===== src/rtl/mc_ctrl_hs.sv =====
// Multi-cycle MIPS controller with memory handshake, bus watchdog, illegal-opcode trap and retire counter.
// Latency: 3-5 states per instruction plus any memory wait cycles; outputs are combinational from the registered state.
// Backpressure: mem_ready stalls S_IF/S_MEM with requests held; the watchdog traps after TIMEOUT stalled cycles.
module mc_ctrl_hs #(
    parameter int TIMEOUT = 16,
    parameter int CNT_W   = 32,
    parameter bit EN_BYTE = 1'b1
) (
    input  logic             clk,
    input  logic             reset,
    input  logic             zero,
    input  logic             neg,
    input  logic [5:0]       opcode,
    input  logic [5:0]       funct,
    input  logic [4:0]       rt,
    input  logic             mem_ready,
    output logic [1:0]       reg_dst,
    output logic             alu_src,
    output logic [1:0]       mem_to_reg,
    output logic [1:0]       ext_op,
    output logic [2:0]       alu_ctr,
    output logic             byte_sel,
    output logic [1:0]       npc_sel,
    output logic             pc_wr,
    output logic             ir_wr,
    output logic             reg_write,
    output logic             mem_read,
    output logic             mem_write,
    output logic             ifetch,
    output logic             illegal,
    output logic             timeout,
    output logic [2:0]       state,
    output logic [CNT_W-1:0] instr_count
);

    typedef enum logic [2:0] {
        S_IF   = 3'd0,
        S_ID   = 3'd1,
        S_EX   = 3'd2,
        S_MEM  = 3'd3,
        S_WB   = 3'd4,
        S_TRAP = 3'd5
    } state_t;

    localparam logic [5:0] OP_RTYPE = 6'h00, OP_REGIMM = 6'h01, OP_J   = 6'h02, OP_JAL = 6'h03;
    localparam logic [5:0] OP_BEQ   = 6'h04, OP_ADDI   = 6'h08, OP_ADDIU = 6'h09, OP_ORI = 6'h0d;
    localparam logic [5:0] OP_LUI   = 6'h0f, OP_LB     = 6'h20, OP_LW  = 6'h23, OP_SB  = 6'h28;
    localparam logic [5:0] OP_SW    = 6'h2b;
    localparam logic [5:0] FN_JR = 6'h08, FN_ADDU = 6'h21, FN_SUBU = 6'h23, FN_SLT = 6'h2a;
    localparam logic [4:0] RT_BLTZAL = 5'b10000;

    localparam logic [2:0] ALU_PASSB = 3'b000, ALU_ADD = 3'b001, ALU_SUB = 3'b010;
    localparam logic [2:0] ALU_SLT   = 3'b011, ALU_OR  = 3'b100;
    localparam logic [1:0] EXT_LUI = 2'b01, EXT_SIGN = 2'b10;

    // Wait counter only has to reach TIMEOUT-1; one bit suffices when the watchdog is off.
    localparam int WAIT_W = (TIMEOUT > 1) ? $clog2(TIMEOUT) : 1;
    localparam logic [WAIT_W-1:0] WAIT_LAST = (TIMEOUT > 0) ? WAIT_W'(TIMEOUT - 1) : '0;

    state_t            state_q, state_d;
    logic [WAIT_W-1:0] wait_q, wait_d;
    logic [CNT_W-1:0]  count_q;
    logic              illegal_q, timeout_q;

    logic is_alu, is_load, is_store, is_beq, is_j, is_jr, is_jal, is_bltzal, legal;
    logic [1:0] dec_reg_dst, dec_mem_to_reg, dec_ext_op;
    logic [2:0] dec_alu_ctr;
    logic       dec_alu_src, dec_byte;
    logic       wd_hit, retire, set_illegal, set_timeout;
    logic       pc_wr_c, ir_wr_c, reg_write_c, mem_read_c, mem_write_c, ifetch_c, strobe_en;
    logic [1:0] npc_c;

    // Instruction decode straight from the IR fields.
    always_comb begin
        is_alu = 1'b0; is_load = 1'b0; is_store = 1'b0; is_beq = 1'b0;
        is_j = 1'b0; is_jr = 1'b0; is_jal = 1'b0; is_bltzal = 1'b0;
        dec_reg_dst = 2'b00; dec_alu_src = 1'b0; dec_mem_to_reg = 2'b00;
        dec_ext_op = 2'b00; dec_alu_ctr = ALU_PASSB; dec_byte = 1'b0;
        case (opcode)
            OP_RTYPE: begin
                dec_reg_dst = 2'b01;
                case (funct)
                    FN_ADDU: begin is_alu = 1'b1; dec_alu_ctr = ALU_ADD; end
                    FN_SUBU: begin is_alu = 1'b1; dec_alu_ctr = ALU_SUB; end
                    FN_SLT:  begin is_alu = 1'b1; dec_alu_ctr = ALU_SLT; end
                    FN_JR:   is_jr = 1'b1;
                    default: ;
                endcase
            end
            OP_ORI: begin is_alu = 1'b1; dec_alu_src = 1'b1; dec_alu_ctr = ALU_OR; end
            OP_LUI: begin is_alu = 1'b1; dec_alu_src = 1'b1; dec_ext_op = EXT_LUI; end
            OP_ADDI, OP_ADDIU: begin
                is_alu = 1'b1; dec_alu_src = 1'b1; dec_ext_op = EXT_SIGN; dec_alu_ctr = ALU_ADD;
            end
            OP_LW: begin
                is_load = 1'b1; dec_alu_src = 1'b1; dec_ext_op = EXT_SIGN;
                dec_alu_ctr = ALU_ADD; dec_mem_to_reg = 2'b01;
            end
            OP_SW: begin
                is_store = 1'b1; dec_alu_src = 1'b1; dec_ext_op = EXT_SIGN; dec_alu_ctr = ALU_ADD;
            end
            OP_LB: if (EN_BYTE) begin
                is_load = 1'b1; dec_alu_src = 1'b1; dec_ext_op = EXT_SIGN;
                dec_alu_ctr = ALU_ADD; dec_mem_to_reg = 2'b01; dec_byte = 1'b1;
            end
            OP_SB: if (EN_BYTE) begin
                is_store = 1'b1; dec_alu_src = 1'b1; dec_ext_op = EXT_SIGN;
                dec_alu_ctr = ALU_ADD; dec_byte = 1'b1;
            end
            OP_BEQ: begin is_beq = 1'b1; dec_alu_ctr = ALU_SUB; end
            OP_J:   is_j = 1'b1;
            OP_JAL: begin is_jal = 1'b1; dec_reg_dst = 2'b10; dec_mem_to_reg = 2'b10; end
            OP_REGIMM: if (rt == RT_BLTZAL) begin
                is_bltzal = 1'b1; dec_reg_dst = 2'b10; dec_mem_to_reg = 2'b10;
            end
            default: ;
        endcase
    end

    assign legal  = is_alu | is_load | is_store | is_beq | is_j | is_jr | is_jal | is_bltzal;
    assign wd_hit = (TIMEOUT > 0) && (wait_q == WAIT_LAST) && !mem_ready;

    // Next state, wait counter, retire and sticky-flag set conditions.
    always_comb begin
        state_d = state_q;
        case (state_q)
            S_IF:   if (mem_ready) state_d = S_ID; else if (wd_hit) state_d = S_TRAP;
            S_ID:   if (!legal) state_d = S_TRAP;
                    else if (is_jal || is_bltzal) state_d = S_WB;
                    else state_d = S_EX;
            S_EX:   if (is_alu) state_d = S_WB;
                    else if (is_load || is_store) state_d = S_MEM;
                    else state_d = S_IF;
            S_MEM:  if (mem_ready) state_d = is_store ? S_IF : S_WB;
                    else if (wd_hit) state_d = S_TRAP;
            S_WB:   state_d = S_IF;
            S_TRAP: state_d = S_TRAP;
            default: state_d = S_IF;
        endcase
        if (state_d != state_q) wait_d = '0;
        else if (state_q == S_IF || state_q == S_MEM) wait_d = wait_q + WAIT_W'(1);
        else wait_d = wait_q;
        retire      = (state_d == S_IF) && (state_q == S_EX || state_q == S_MEM || state_q == S_WB);
        set_illegal = (state_q == S_ID) && (state_d == S_TRAP);
        set_timeout = (state_q == S_IF || state_q == S_MEM) && (state_d == S_TRAP);
    end

    // Control register update; reset drops straight back to fetch.
    always_ff @(posedge clk or negedge reset) begin
        if (!reset) begin
            state_q   <= S_IF;
            wait_q    <= '0;
            count_q   <= '0;
            illegal_q <= 1'b0;
            timeout_q <= 1'b0;
        end else begin
            state_q <= state_d;
            wait_q  <= wait_d;
            if (retire)      count_q   <= count_q + CNT_W'(1);
            if (set_illegal) illegal_q <= 1'b1;
            if (set_timeout) timeout_q <= 1'b1;
        end
    end

    // Per-state strobes and next-PC select.
    always_comb begin
        pc_wr_c = 1'b0; ir_wr_c = 1'b0; reg_write_c = 1'b0;
        mem_read_c = 1'b0; mem_write_c = 1'b0; ifetch_c = 1'b0; npc_c = 2'b00;
        case (state_q)
            S_IF: begin
                mem_read_c = 1'b1; ifetch_c = 1'b1;
                if (mem_ready) begin ir_wr_c = 1'b1; pc_wr_c = 1'b1; end
            end
            S_EX: begin
                if (is_beq)     begin pc_wr_c = zero; npc_c = 2'b01; end
                else if (is_j)  begin pc_wr_c = 1'b1; npc_c = 2'b10; end
                else if (is_jr) begin pc_wr_c = 1'b1; npc_c = 2'b11; end
            end
            S_MEM: begin mem_read_c = is_load; mem_write_c = is_store; end
            S_WB: begin
                reg_write_c = 1'b1;
                if (is_jal)         begin pc_wr_c = 1'b1; npc_c = 2'b10; end
                else if (is_bltzal) begin pc_wr_c = neg;  npc_c = 2'b01; end
            end
            default: ;
        endcase
    end

    // Nothing may strobe while reset is low or once trapped.
    assign strobe_en = reset && (state_q != S_TRAP);
    assign pc_wr     = pc_wr_c     & strobe_en;
    assign ir_wr     = ir_wr_c     & strobe_en;
    assign reg_write = reg_write_c & strobe_en;
    assign mem_read  = mem_read_c  & strobe_en;
    assign mem_write = mem_write_c & strobe_en;
    assign ifetch    = ifetch_c    & strobe_en;
    assign npc_sel   = npc_c;

    // Decode fields are meaningless during fetch, so present them as zero there.
    assign reg_dst    = (state_q == S_IF) ? 2'b00 : dec_reg_dst;
    assign alu_src    = (state_q == S_IF) ? 1'b0  : dec_alu_src;
    assign mem_to_reg = (state_q == S_IF) ? 2'b00 : dec_mem_to_reg;
    assign ext_op     = (state_q == S_IF) ? 2'b00 : dec_ext_op;
    assign alu_ctr    = (state_q == S_IF) ? 3'b000 : dec_alu_ctr;
    assign byte_sel   = (state_q == S_IF) ? 1'b0  : dec_byte;

    assign illegal     = illegal_q;
    assign timeout     = timeout_q;
    assign state       = state_q;
    assign instr_count = count_q;

endmodule


===== config.mk =====
export PLATFORM = asap7
export DESIGN_NAME = mc_ctrl_hs
export DESIGN_NICKNAME = d
export VERILOG_FILES = /design/src/rtl/mc_ctrl_hs.sv
export SDC_FILE = /design/constraint.sdc
export NUM_CORES = 1
export LEC_CHECK = 0
export BUFFER_PORTS_ARGS = -buffer_cell BUFx2_ASAP7_75t_R
export CAP_MARGIN = 20
export CORE_UTILIZATION = 30
export CORNER = TC
export DETAILED_ROUTE_END_ITERATION = 6
export GPL_ROUTABILITY_DRIVEN = 0
export PLACE_DENSITY = 0.52
export REMOVE_ABC_BUFFERS = 1
export SETUP_SLACK_MARGIN = 15.0
export SLEW_MARGIN = 25
export SYNTH_ARGS = -nofsm -noshare
export SYNTH_HDL_FRONTEND = slang
export SYNTH_SLANG_ARGS = --single-unit

===== constraint.sdc =====
# times in ps, capacitances in fF
create_clock -name clk -period 540 [get_ports clk]
set_input_delay 54 -clock clk [delete_from_list [all_inputs] [get_ports clk]]
set_output_delay 54 -clock clk [all_outputs]
set_load 2 [all_outputs]

==> Word-level counts from Yosys, hierarchy flattened <==
Index checks and enable logic that the tools add are counted.
{ "word_totals": {"reg_bits": 41, "latch_bits": 0, "ramBits": 0, "mem_bits_ro": 0, "input_bits": 22, "out_inout_bits": 56, "n_memories": 0} }
{ "op_classes": {"addsub": 2, "n_mul": 0, "div_mod_pow": 0, "order_cmp": 0, "eq_ne": 26, "n_shift": 0, "n_mux": 54, "n_bitwise": 13, "reduce_logical": 22} }
{ "ops": {"columns": ["operator", "n"], "rows": [
  ["6-bit == test, second input constant", 7],
  ["32-bit by 1-bit adder with 32-bit output, second input constant", 1],
  ["6-bit by 4-bit == test with 1-bit output, second input constant", 5],
  ["1-bit 2-to-1 mux", 25],
  ["3-bit 2-to-1 mux", 8],
  ["2-bit 2-to-1 mux", 9],
  ["2-bit one-hot mux with 3 select lines", 3],
  ["3-bit one-hot mux with 5 select lines", 1],
  ["6-bit by 2-bit == test with 1-bit output, second input constant", 2],
  ["3-bit one-hot mux with 4 select lines", 1],
  ["3-bit == test, second input constant", 3],
  ["4-bit 2-to-1 mux", 2],
  ["2-bit one-hot mux with 2 select lines", 2],
  ["8-bit OR reduction", 1],
  ["1-bit OR", 7],
  ["1-bit bitwise AND", 6],
  ["3-bit by 2-bit == test with 1-bit output, second input constant", 2],
  ["6-bit by 1-bit == test with 1-bit output, second input constant", 1],
  ["6-bit by 3-bit == test with 1-bit output, second input constant", 1],
  ["3-bit zero test", 2],
  ["6-bit zero test", 1],
  ["2-bit OR reduction", 3],
  ["6-bit OR reduction", 1],
  ["5-bit == test, second input constant", 1],
  ["13 further kinds", 22]
]} }

==> Longest topological paths before layout <==
Gate-level depths: netlist of run 1.
{ "logic_depth": {"ltp_word": 15, "depth_mapped": 9} }

==> Least setup slack after synthesis of run 1 <==
No wires, ideal clock.
{ "synth_path": {"path_kind": "register to register", "startpoint": "reg count_q[0] (netlist: instr_count[0])", "endpoint": "reg count_q[29] (netlist: instr_count[29])", "setup_ps": 28.3, "arrival_ps": 378.5, "t_required_ps": 511.7, "setup_slack_ps": 133.2, "path_stages_with_launch": 8, "n_path_buf": 0, "synth_period_minus_slack_ps": 406.8, "path_cell_list": "DFFASRHQNx1 OR5x1 OR5x1 OR5x1 NOR2x1 AND4x1 AND5x2 XNOR2x1"} }
{ "synth_via": {"elab_chain_len": 1} }
{ "synth_lines": {"columns": ["item", "line_no", "source"], "rows": [
  ["start: declaration", "62", "logic [CNT_W-1:0] count_q;"],
  ["start signal: assignment", "159", "if (retire) count_q <= count_q + CNT_W'(1);"],
  ["32-bit by 1-bit adder with 32-bit output", "159", null]
]} }
Every way passes these cells.
A chain may end at the register's enable or synchronous reset.

==> Final worst setup path of run 1 <==
Ends and elaborated chain as after synthesis.

==> impl_metrics.yaml, run 1 <==
status:
  status: "finished, final reports clean"
final_layout:
  nets: 441
  area_growth_pct: 24.0
  finish.utilization_pct: 37.6
  n_antenna_cell: 0
  drive_gt1_share_pct: 32.9
  nFillCells: 708
  fin_area_um2: 50.9
yosys:
  ys_warn_count: 1
  yosysTopAreaCell: "DFFASRHQNx1"
  synth_seq_cells: 41
  synth.area.top_cells: "DFFASRHQNx1, XNOR2x2, INVx1, AND3x1, AND4x1"
  yosys-top-cells-count: "INVx1, DFFASRHQNx1, XNOR2x2"
  yosysSeqAreaShare_pct: 37.9
  synth_area_um2: 41.0
  synth_cell_types: 33
  yosys.area.top_type_share_pct: 37.9
  yosysMostFrequentCell: "INVx1"
  async_reset_ff_share_pct: 100
  syn_inst: 305
  synthFlopType: "DFFASRHQNx1"
  syn_avg_cell_area_um2: 0.135
pwr:
  p_per_area_mw_per_mm2: 9850
  power_frac_clock_pct: 10.9
  intPower_w: 0.000290
  p_leak_nw: 37.8
  combPwrFrac_pct: 52.2
  p_seq_share_pct: 36.9
  max-vdd-ir-drop_v: 0.00254
  power.switching_w: 0.000211
  sw_frac_of_total_pct: 42.0
critical_path:
  crit_buf_inv: 0
  crit_family: "simple AND/OR/NAND/NOR gates"
  startpoint_type: "register"
  slowest_stage: "DFFASRHQNx1"
  r2r_cells: 7
  crit_top_cell: "OR5x1"
  r2r_start: "instr_count[0]$_DFFE_PN0P_"
  crit_path_end_kind: "register"
  cpPeakStageDelay_ps: 75
  crit_chain: "OR5x1, OR5x1, OR5x1, NOR2x1, AND4x1, AND5x2, XNOR2x1"
  path_class: "register to register"
  r2r-end: "instr_count[29]$_DFFE_PN0P_"
  rrSetupSlack_ps: 117
  arrival_ps: 462
  crit_fanout: 8
  crit_required_ps: 579
global_route:
  grt_overflow: 0
  grt_pass1_vias: 2971
  grt_usage_pct: 5.63
  grt_max_degree: 38
  grt_pass1_wl_um: 1430
route:
  viasPerCell: 6.15
  via_count: 3106
  routed_wl_um: 848
  remaining_drc_errors: 0
  drt_iter0_drc: 43
  firstDrtPassIters: 2
  ant_nets: 0
  post_drt_wl_per_cell_um: 1.68
clock_network:
  postCtsHoldBufs: 0
  insertion_delay_ps: 57
  cts_made_buffers: 5
  cts_max_level: 2
  cts_tree: "built"
  cts_resized: 0
  cts.clk_slew.worst_paths_ps: 25
  cts.sinks: 41
  clock-root-buffer: "BUFx4"
  postCtsSetupRepairBufs: 0
  cts_max_path_buffers: 2
placed_design:
  dpl.hpwl_um: 659
  dpl-instance-area_um2: 50.1
  portBuffers: 77
die:
  coreArea_um2: 135
  dieArea_um2: 188
  start_util_pct: 30.3
  num_rows: 43
  die_w_um: 13.7
  ios: 78
  die_h_um: 13.7
timing:
  timing.slew.headroom_pct: 57.6
  fin_setup_tns_ps: 0
  finClkSkew_ps: 4.37
  drv_slew: 0
  fin_hold_ws_ps: 16.6
  post-route-period-util_pct: 78.4
  max_clock_freq_ghz: 2.36
  tightest_slew_ps: 136
  grt_setup_unrepaired: "no"
  setup_viol: 0
  period_needed_ps: 423
  hold_viol_final: 0
worst_hold_path:
  hold_path_class: "input port to asynchronous set/reset pin"
flow_run:
  cap_violations: 0
==> layout by cell type, fill, tap and decap left out, types with 4 or more instances in the layout <==
cell and instances:
AND3x1 25, XNOR2x1 6, AO21x1 8, OR4x1 16, NAND2x1 9, OR2x2 4, AOI21x1 4, OA211x2 4
AND4x1 19, AND2x2 7, AND5x1 7, DFFASRHQNx1 41, BUFx2 77, OR5x1 5, OAI21x1 5, XNOR2x2 28
NOR2x1 15, TIEHIx1 41, OR3x1 10, BUFx4 5, INVx1 62
==> worst max path at each step <==
| stage | slack (ps) | end | from | cells past startpoint |
|---|---|---|---|---|
| floorplan | 71 | instr_count[30]$_DFFE_PN0P_ | opcode[2] | 7 |
| global placement | 118 | instr_count[29]$_DFFE_PN0P_ | opcode[5] | 9 |
| detailed placement | 115 | instr_count[29]$_DFFE_PN0P_ | instr_count[0]$_DFFE_PN0P_ | 7 |
| CTS | 117 | instr_count[29]$_DFFE_PN0P_ | instr_count[0]$_DFFE_PN0P_ | 7 |
| global route | 105 | instr_count[29]$_DFFE_PN0P_ | instr_count[0]$_DFFE_PN0P_ | 7 |
| finish | 117 | instr_count[29]$_DFFE_PN0P_ | instr_count[0]$_DFFE_PN0P_ | 7 |
==> cell type report <==
class | instances | area [µm²] | share of cell area, %
Multi-Input combinational cell | 188 | 21.6 | 42.5
Inverter | 62 | 2.71 | 5.33
Clock buffer | 6 | 0.714 | 1.40
Tap cell | 86 | 2.51 | 4.93
Sequential cell | 41 | 15.5 | 30.6
Clock inverter | 1 | 0.0729 | 0.143
Tie cell | 41 | 1.79 | 3.53
Timing Repair Buffer | 80 | 5.88 | 11.6
==> flip-flops by register name (all words and copies together) (netlist names) <==
name and count:
instr_count 32, wait_q 4, state 3, illegal 1
timeout 1
==> kinds of logic after synthesis <==
group	after synthesis	synth area share, %
other cells	1	0.107
buf+inv	75	9.28
compound gates	31	8.88
xor+xnor	35	13.9
flops	41	37.9
simple gates	122	30.0
==> power groups by stage <==
stage	logic [W]	registers [W]	clock network, W
finish	0.000262	0.000185	0.0000545
CTS	0.000264	0.000185	0.0000559
floorplan	0.000196	0.000181	0
detailed placement	0.000264	0.000188	0
global route	0.000278	0.000189	0.0000585
global placement	0.000262	0.000188	0
==> metrics by stage <==
stage                     total power, W  setup WS, ps  std cells
after global routing            0.000526           105        505
after detailed placement        0.000452           115        498
after CTS                       0.000505           117        505
after floorplan                 0.000378          71.5        332
final                           0.000501           117        505
after global placement          0.000450           118        498
==> metal layers <==
layer | up-vias | wire, µm | track usage (%)
M7 | - | 0 | 0
M6 | 0 | 0 | 0
M5 | 0 | 23 | 1.35
M4 | 36 | 68 | 2.39
M3 | 142 | 410 | 11.1
M2 | 1714 | 345 | 12.6
M1 | 1214 | - | -
Note: power is estimated with default switching activity, not from simulation.
==> inputs of run 2 (changes only) <==
- clock period: 540 -> 410 ps (I/O delays scaled with it)
==> run 2 against run 1 <==
Via count increased by 1.5%. Critical path depth is the same. Clock-buffer cell count unchanged. Highest routed layer unchanged.
==> impl_metrics.yaml, run 2 (synthesized netlist as in run 1, its figures left out) <==
critical_path:
  startpoint_type: "register"
  crit_top_cell: "OR5x1"
  path_class: "register to register"
  crit_buf_inv: 0
  slowest_stage: "DFFASRHQNx1"
  r2r_start: "instr_count[3]$_DFFE_PN0P_"
  arrival_ps: 422
  crit_path_end_kind: "register"
  crit_chain: "OR5x1, OR5x1, OR5x1, NOR2x1, AND4x1, AND5x2, XNOR2x1"
  r2r_cells: 7
  cpPeakStageDelay_ps: 66
  crit_fanout: 4
  crit_family: "simple AND/OR/NAND/NOR gates"
  crit_required_ps: 448
  r2r-end: "instr_count[29]$_DFFE_PN0P_"
  rrSetupSlack_ps: 26
final_layout:
  largest_register_ffs: 32
  drive_gt1_share_pct: 35.0
  nets: 454
  area_growth_pct: 26.9
  fin_area_um2: 52.1
  n_antenna_cell: 0
  layout_common_cells: "BUFx2, INVx1, DFFASRHQNx1, TIEHIx1, XNOR2x2"
  nFillCells: 724
  final_common_cell: "BUFx2"
pwr:
  intPower_w: 0.000398
  sw_frac_of_total_pct: 41.5
  power_frac_clock_pct: 10.4
  max-vdd-ir-drop_v: 0.00348
  p_leak_nw: 39.7
  combPwrFrac_pct: 54.9
  p_seq_share_pct: 34.7
  power_w: 0.000679
  p_per_area_mw_per_mm2: 13000
  power.switching_w: 0.000282
timing:
  max_clock_freq_ghz: 2.60
  timing.slew.headroom_pct: 70.0
  worst_slack_ps: 25.7
  finClkSkew_ps: 3.34
  setup_viol: 0
  fin_hold_ws_ps: 1.64
  grt_setup_unrepaired: "no"
  drv_slew: 0
  period_needed_ps: 384
  hold_viol_final: 0
  post-route-period-util_pct: 93.7
  tightest_slew_ps: 96.1
clock_network:
  cts.clk_slew.worst_paths_ps: 24
  postCtsSetupRepairBufs: 0
  insertion_delay_ps: 56
  cts_max_level: 2
  cts_made_buffers: 5
  clock-root-buffer: "BUFx4"
  cts.sinks: 41
  cts_tree: "built"
  cts_max_path_buffers: 2
route:
  post_drt_wl_per_cell_um: 1.67
  firstDrtPassIters: 2
  drt_iter0_drc: 26
  via_count: 3152
  remaining_drc_errors: 0
  ant_nets: 0
  viasPerCell: 6.08
  routed_wl_um: 863
global_route:
  grt_pass1_vias: 3017
  grt_max_degree: 38
  grt_usage_pct: 5.69
  grt_overflow: 0
  grt_pass1_wl_um: 1410
flow_run:
  cap_violations: 0
die:
  dieArea_um2: 188
  ios: 78
  coreArea_um2: 135
  die_h_um: 13.7
  die_w_um: 13.7
  start_util_pct: 30.3
  num_rows: 43
status:
  status: "finished, final reports clean"
placed_design:
  placement.setup.worst_slack_ps: 24.3
  dpl-instance-area_um2: 51.2
  dpl.hpwl_um: 674
  portBuffers: 77
worst_hold_path:
  hold_path_class: "input port to asynchronous set/reset pin"
==> run 2: worst register-to-register path, stage by stage (launching register included) <==
cell	delay (ps)
DFFASRHQNx1	66
OR5x1	56
OR5x1	59
OR5x1	56
NOR2x1	16
AND4x1	43
AND5x2	46
XNOR2x1	22
==> run 2: timing repair <==
action	4_1_cts	5_1_grt
gates resized for setup	0	0
hold buffers	1	0
hold endpoints to repair	9	0
==> run 2: power by group through the flow <==
stage | Combinational (W) | Sequential [W] | Clock (W)
6_report | 0.000373 | 0.000236 | 0.0000703
5_1_grt | 0.000393 | 0.000241 | 0.0000763
4_1_cts | 0.000376 | 0.000237 | 0.0000725
3_5_place_dp | 0.000375 | 0.000240 | 0
3_3_place_gp | 0.000375 | 0.000240 | 0
2_1_floorplan | 0.000258 | 0.000239 | 0
==> run 2: cell type report <==
type / count / area, µm² / share of cell area [%]
clock buffer: 6 / 0.685 / 1.32
clock inverter: 1 / 0.0875 / 0.168
inverter: 62 / 2.71 / 5.21
multi-input combinational: 188 / 21.6 / 41.5
sequential: 41 / 15.5 / 29.8
tap: 86 / 2.51 / 4.82
tie: 41 / 1.79 / 3.44
timing repair buffer: 93 / 7.12 / 13.7
==> run 2: how the worst max path moves through the flow <==
stage | to | start | depth (start not counted) | slack (ps)
detailed placement | instr_count[29]$_DFFE_PN0P_ | instr_count[3]$_DFFE_PN0P_ | 7 | 24
floorplan | instr_count[30]$_DFFE_PN0P_ | state[1]$_DFF_PN0_ | 7 | -51
global route | instr_count[29]$_DFFE_PN0P_ | instr_count[4]$_DFFE_PN0P_ | 7 | 16
finish | instr_count[29]$_DFFE_PN0P_ | instr_count[3]$_DFFE_PN0P_ | 7 | 26
CTS | instr_count[29]$_DFFE_PN0P_ | instr_count[3]$_DFFE_PN0P_ | 7 | 25
global placement | instr_count[29]$_DFFE_PN0P_ | instr_count[3]$_DFFE_PN0P_ | 7 | 24
==> run 2: through the flow <==
stage	utilization, %	std cells	setup TNS, ps
finish	38.5	518	0
CTS	38.5	518	0
floorplan	-	332	-1361
detailed placement	37.8	510	0
global placement	37.8	510	0
global route	38.5	518	0
==> run 2: routing by layer <==
layer / GRT usage [%] / routed length (µm) / vias to the layer above
M7: 0 / 0 / -
M6: 0 / 0 / 0
M5: 1.76 / 26 / 0
M4: 2.39 / 73 / 36
M3: 11.3 / 413 / 147
M2: 12.3 / 350 / 1732
M1: - / - / 1237
==> inputs of run 3 (changes only) <==
- CORE_UTILIZATION: 30 -> 55
- PLACE_DENSITY: 0.52 -> 0.83
- RECOVER_POWER: not set -> 50
==> run 3 against run 2 <==
Sequential power about the same. Via count increased by 3.4%. Clock skew increased by 3.3 ps. Utilization increased by 33 points. Clock power decreased by 15%. Combinational power about the same. Sequential cell count unchanged. Highest routed layer unchanged. Non-clock buffer count increased by 1.
==> impl_metrics.yaml, run 3 (synthesized netlist as in run 1, its figures left out) <==
critical_path:
  path_class: "register to register"
  arrival_ps: 421
  crit_buf_inv: 0
  r2r_cells: 7
  startpoint_type: "register"
  crit_top_cell: "OR5x1"
  crit_path_end_kind: "register"
  crit_family: "simple AND/OR/NAND/NOR gates"
  crit_fanout: 4
  slowest_stage: "DFFASRHQNx1"
  crit_chain: "OR5x1, OR5x1, OR5x1, NOR2x1, AND4x2, AND5x2, XNOR2x1"
  cpPeakStageDelay_ps: 70
  cp.depth: 7
  crit_required_ps: 444
status:
  status: "finished, final reports clean"
pwr:
  max-vdd-ir-drop_v: 0.00406
  p_per_area_mw_per_mm2: 13100
  p_leak_nw: 39.4
final_layout:
  largest_register_ffs: 32
  drive_gt1_share_pct: 35.3
  n_antenna_cell: 0
  nets: 455
  final_common_cell: "BUFx2"
  layout_common_cells: "BUFx2, INVx1, DFFASRHQNx1, TIEHIx1, XNOR2x2"
  nFillCells: 423
  area_growth_pct: 24.9
  fin_area_um2: 51.2
route:
  drt_iter0_drc: 46
  firstDrtPassIters: 3
  routed_wl_um: 804
  viasPerCell: 6.58
  remaining_drc_errors: 0
  post_drt_wl_per_cell_um: 1.62
  via_count: 3258
  ant_nets: 0
placed_design:
  dpl-instance-area_um2: 50.5
  dpl.hpwl_um: 641
  portBuffers: 77
timing:
  hold_viol_final: 0
  timing.slew.headroom_pct: 58.8
  grt_setup_unrepaired: "no"
  tightest_slew_ps: 132
  finClkSkew_ps: 6.64
  max_clock_freq_ghz: 2.59
  post-route-period-util_pct: 94.2
  fin_setup_tns_ps: 0
  fin_hold_ws_ps: 0.453
  drv_slew: 0
  period_needed_ps: 386
  setup_viol: 0
global_route:
  grt_usage_pct: 8.90
  grt_max_degree: 32
  grt_pass1_vias: 3060
  grt_pass1_wl_um: 1320
  grt_overflow: 0
die:
  ios: 78
  num_rows: 31
  die_w_um: 10.6
  die_h_um: 10.6
  dieArea_um2: 113
  coreArea_um2: 71.9
  start_util_pct: 57.1
clock_network:
  cts_max_path_buffers: 2
  cts_made_buffers: 5
  cts.clk_slew.worst_paths_ps: 39
  cts_tree: "built"
  cts.sinks: 41
  cts_max_level: 2
  clock-root-buffer: "BUFx2"
  postCtsHoldBufs: 0
  insertion_delay_ps: 55
flow_run:
  cap_violations: 0
worst_hold_path:
  hold_path_class: "input port to asynchronous set/reset pin"
==> run 3: power by group <==
group / internal (W) / switching, W / leakage, nW / total [W]
logic: 0.000183 / 0.000192 / 30.9 / 0.000374
registers: 0.000182 / 0.0000529 / 7.80 / 0.000235
clock network: 0.0000218 / 0.0000377 / 0.682 / 0.0000595
total: 0.000387 / 0.000282 / 39.4 / 0.000669
==> run 3: repair_timing <==
action,in CTS,in global routing
resized for setup,0,1
setup endpoints to repair,0,2
setup buffers,0,2
==> run 3: metal layers <==
metal / routed length (µm) / global-route usage [%] / vias up
M7: 0 / 0 / -
M6: 0 / 0 / 0
M5: 37 / 3.00 / 0
M4: 79 / 2.92 / 49
M3: 410 / 19.0 / 214
M2: 275 / 18.4 / 1752
M1: - / - / 1243
==> run 3: path summary, 6_finish.rpt <==
| check | slack [ps] | start | to |
|---|---|---|---|
| max | 24 | instr_count[2]$_DFFE_PN0P_ | instr_count[29]$_DFFE_PN0P_ |
| min in group clk | 23 | mem_ready | timeout$_DFFE_PN0P_ |
| min reg2reg | 58 | instr_count[31]$_DFFE_PN0P_ | instr_count[31]$_DFFE_PN0P_ |
| max in group asynchronous | 304 | reset | instr_count[20]$_DFFE_PN0P_ |
| max reg2reg | 24 | instr_count[2]$_DFFE_PN0P_ | instr_count[29]$_DFFE_PN0P_ |
| min | 0.5 | reset | instr_count[31]$_DFFE_PN0P_ |
==> run 3: worst reg2reg max path, stage by stage (launching register included) <==
cell         delay, ps
DFFASRHQNx1         70
OR5x1               57
OR5x1               60
OR5x1               57
NOR2x1              17
AND4x2              43
AND5x2              44
XNOR2x1             22
==> run 3: per-stage QoR <==
step,cells,total power [W],util [%],setup slack (ps)
detailed placement,486,0.000611,70.2,19.3
finish,495,0.000669,71.3,23.9
floorplan,332,0.000497,-,-51.5
global route,495,0.000696,71.3,16.4
CTS,493,0.000668,71.1,18.4
global placement,486,0.000606,70.2,26.6
==> run 3: area by class of cell <==
type / count / area [µm²] / area share, %
Multi-Input combinational cell: 188 / 21.7 / 42.3
Sequential cell: 41 / 15.5 / 30.3
Timing Repair Buffer: 94 / 7.10 / 13.9
Inverter: 62 / 2.71 / 5.29
Tap cell: 62 / 1.81 / 3.53
Tie cell: 41 / 1.79 / 3.50
Clock buffer: 6 / 0.539 / 1.05
Clock inverter: 1 / 0.0875 / 0.171
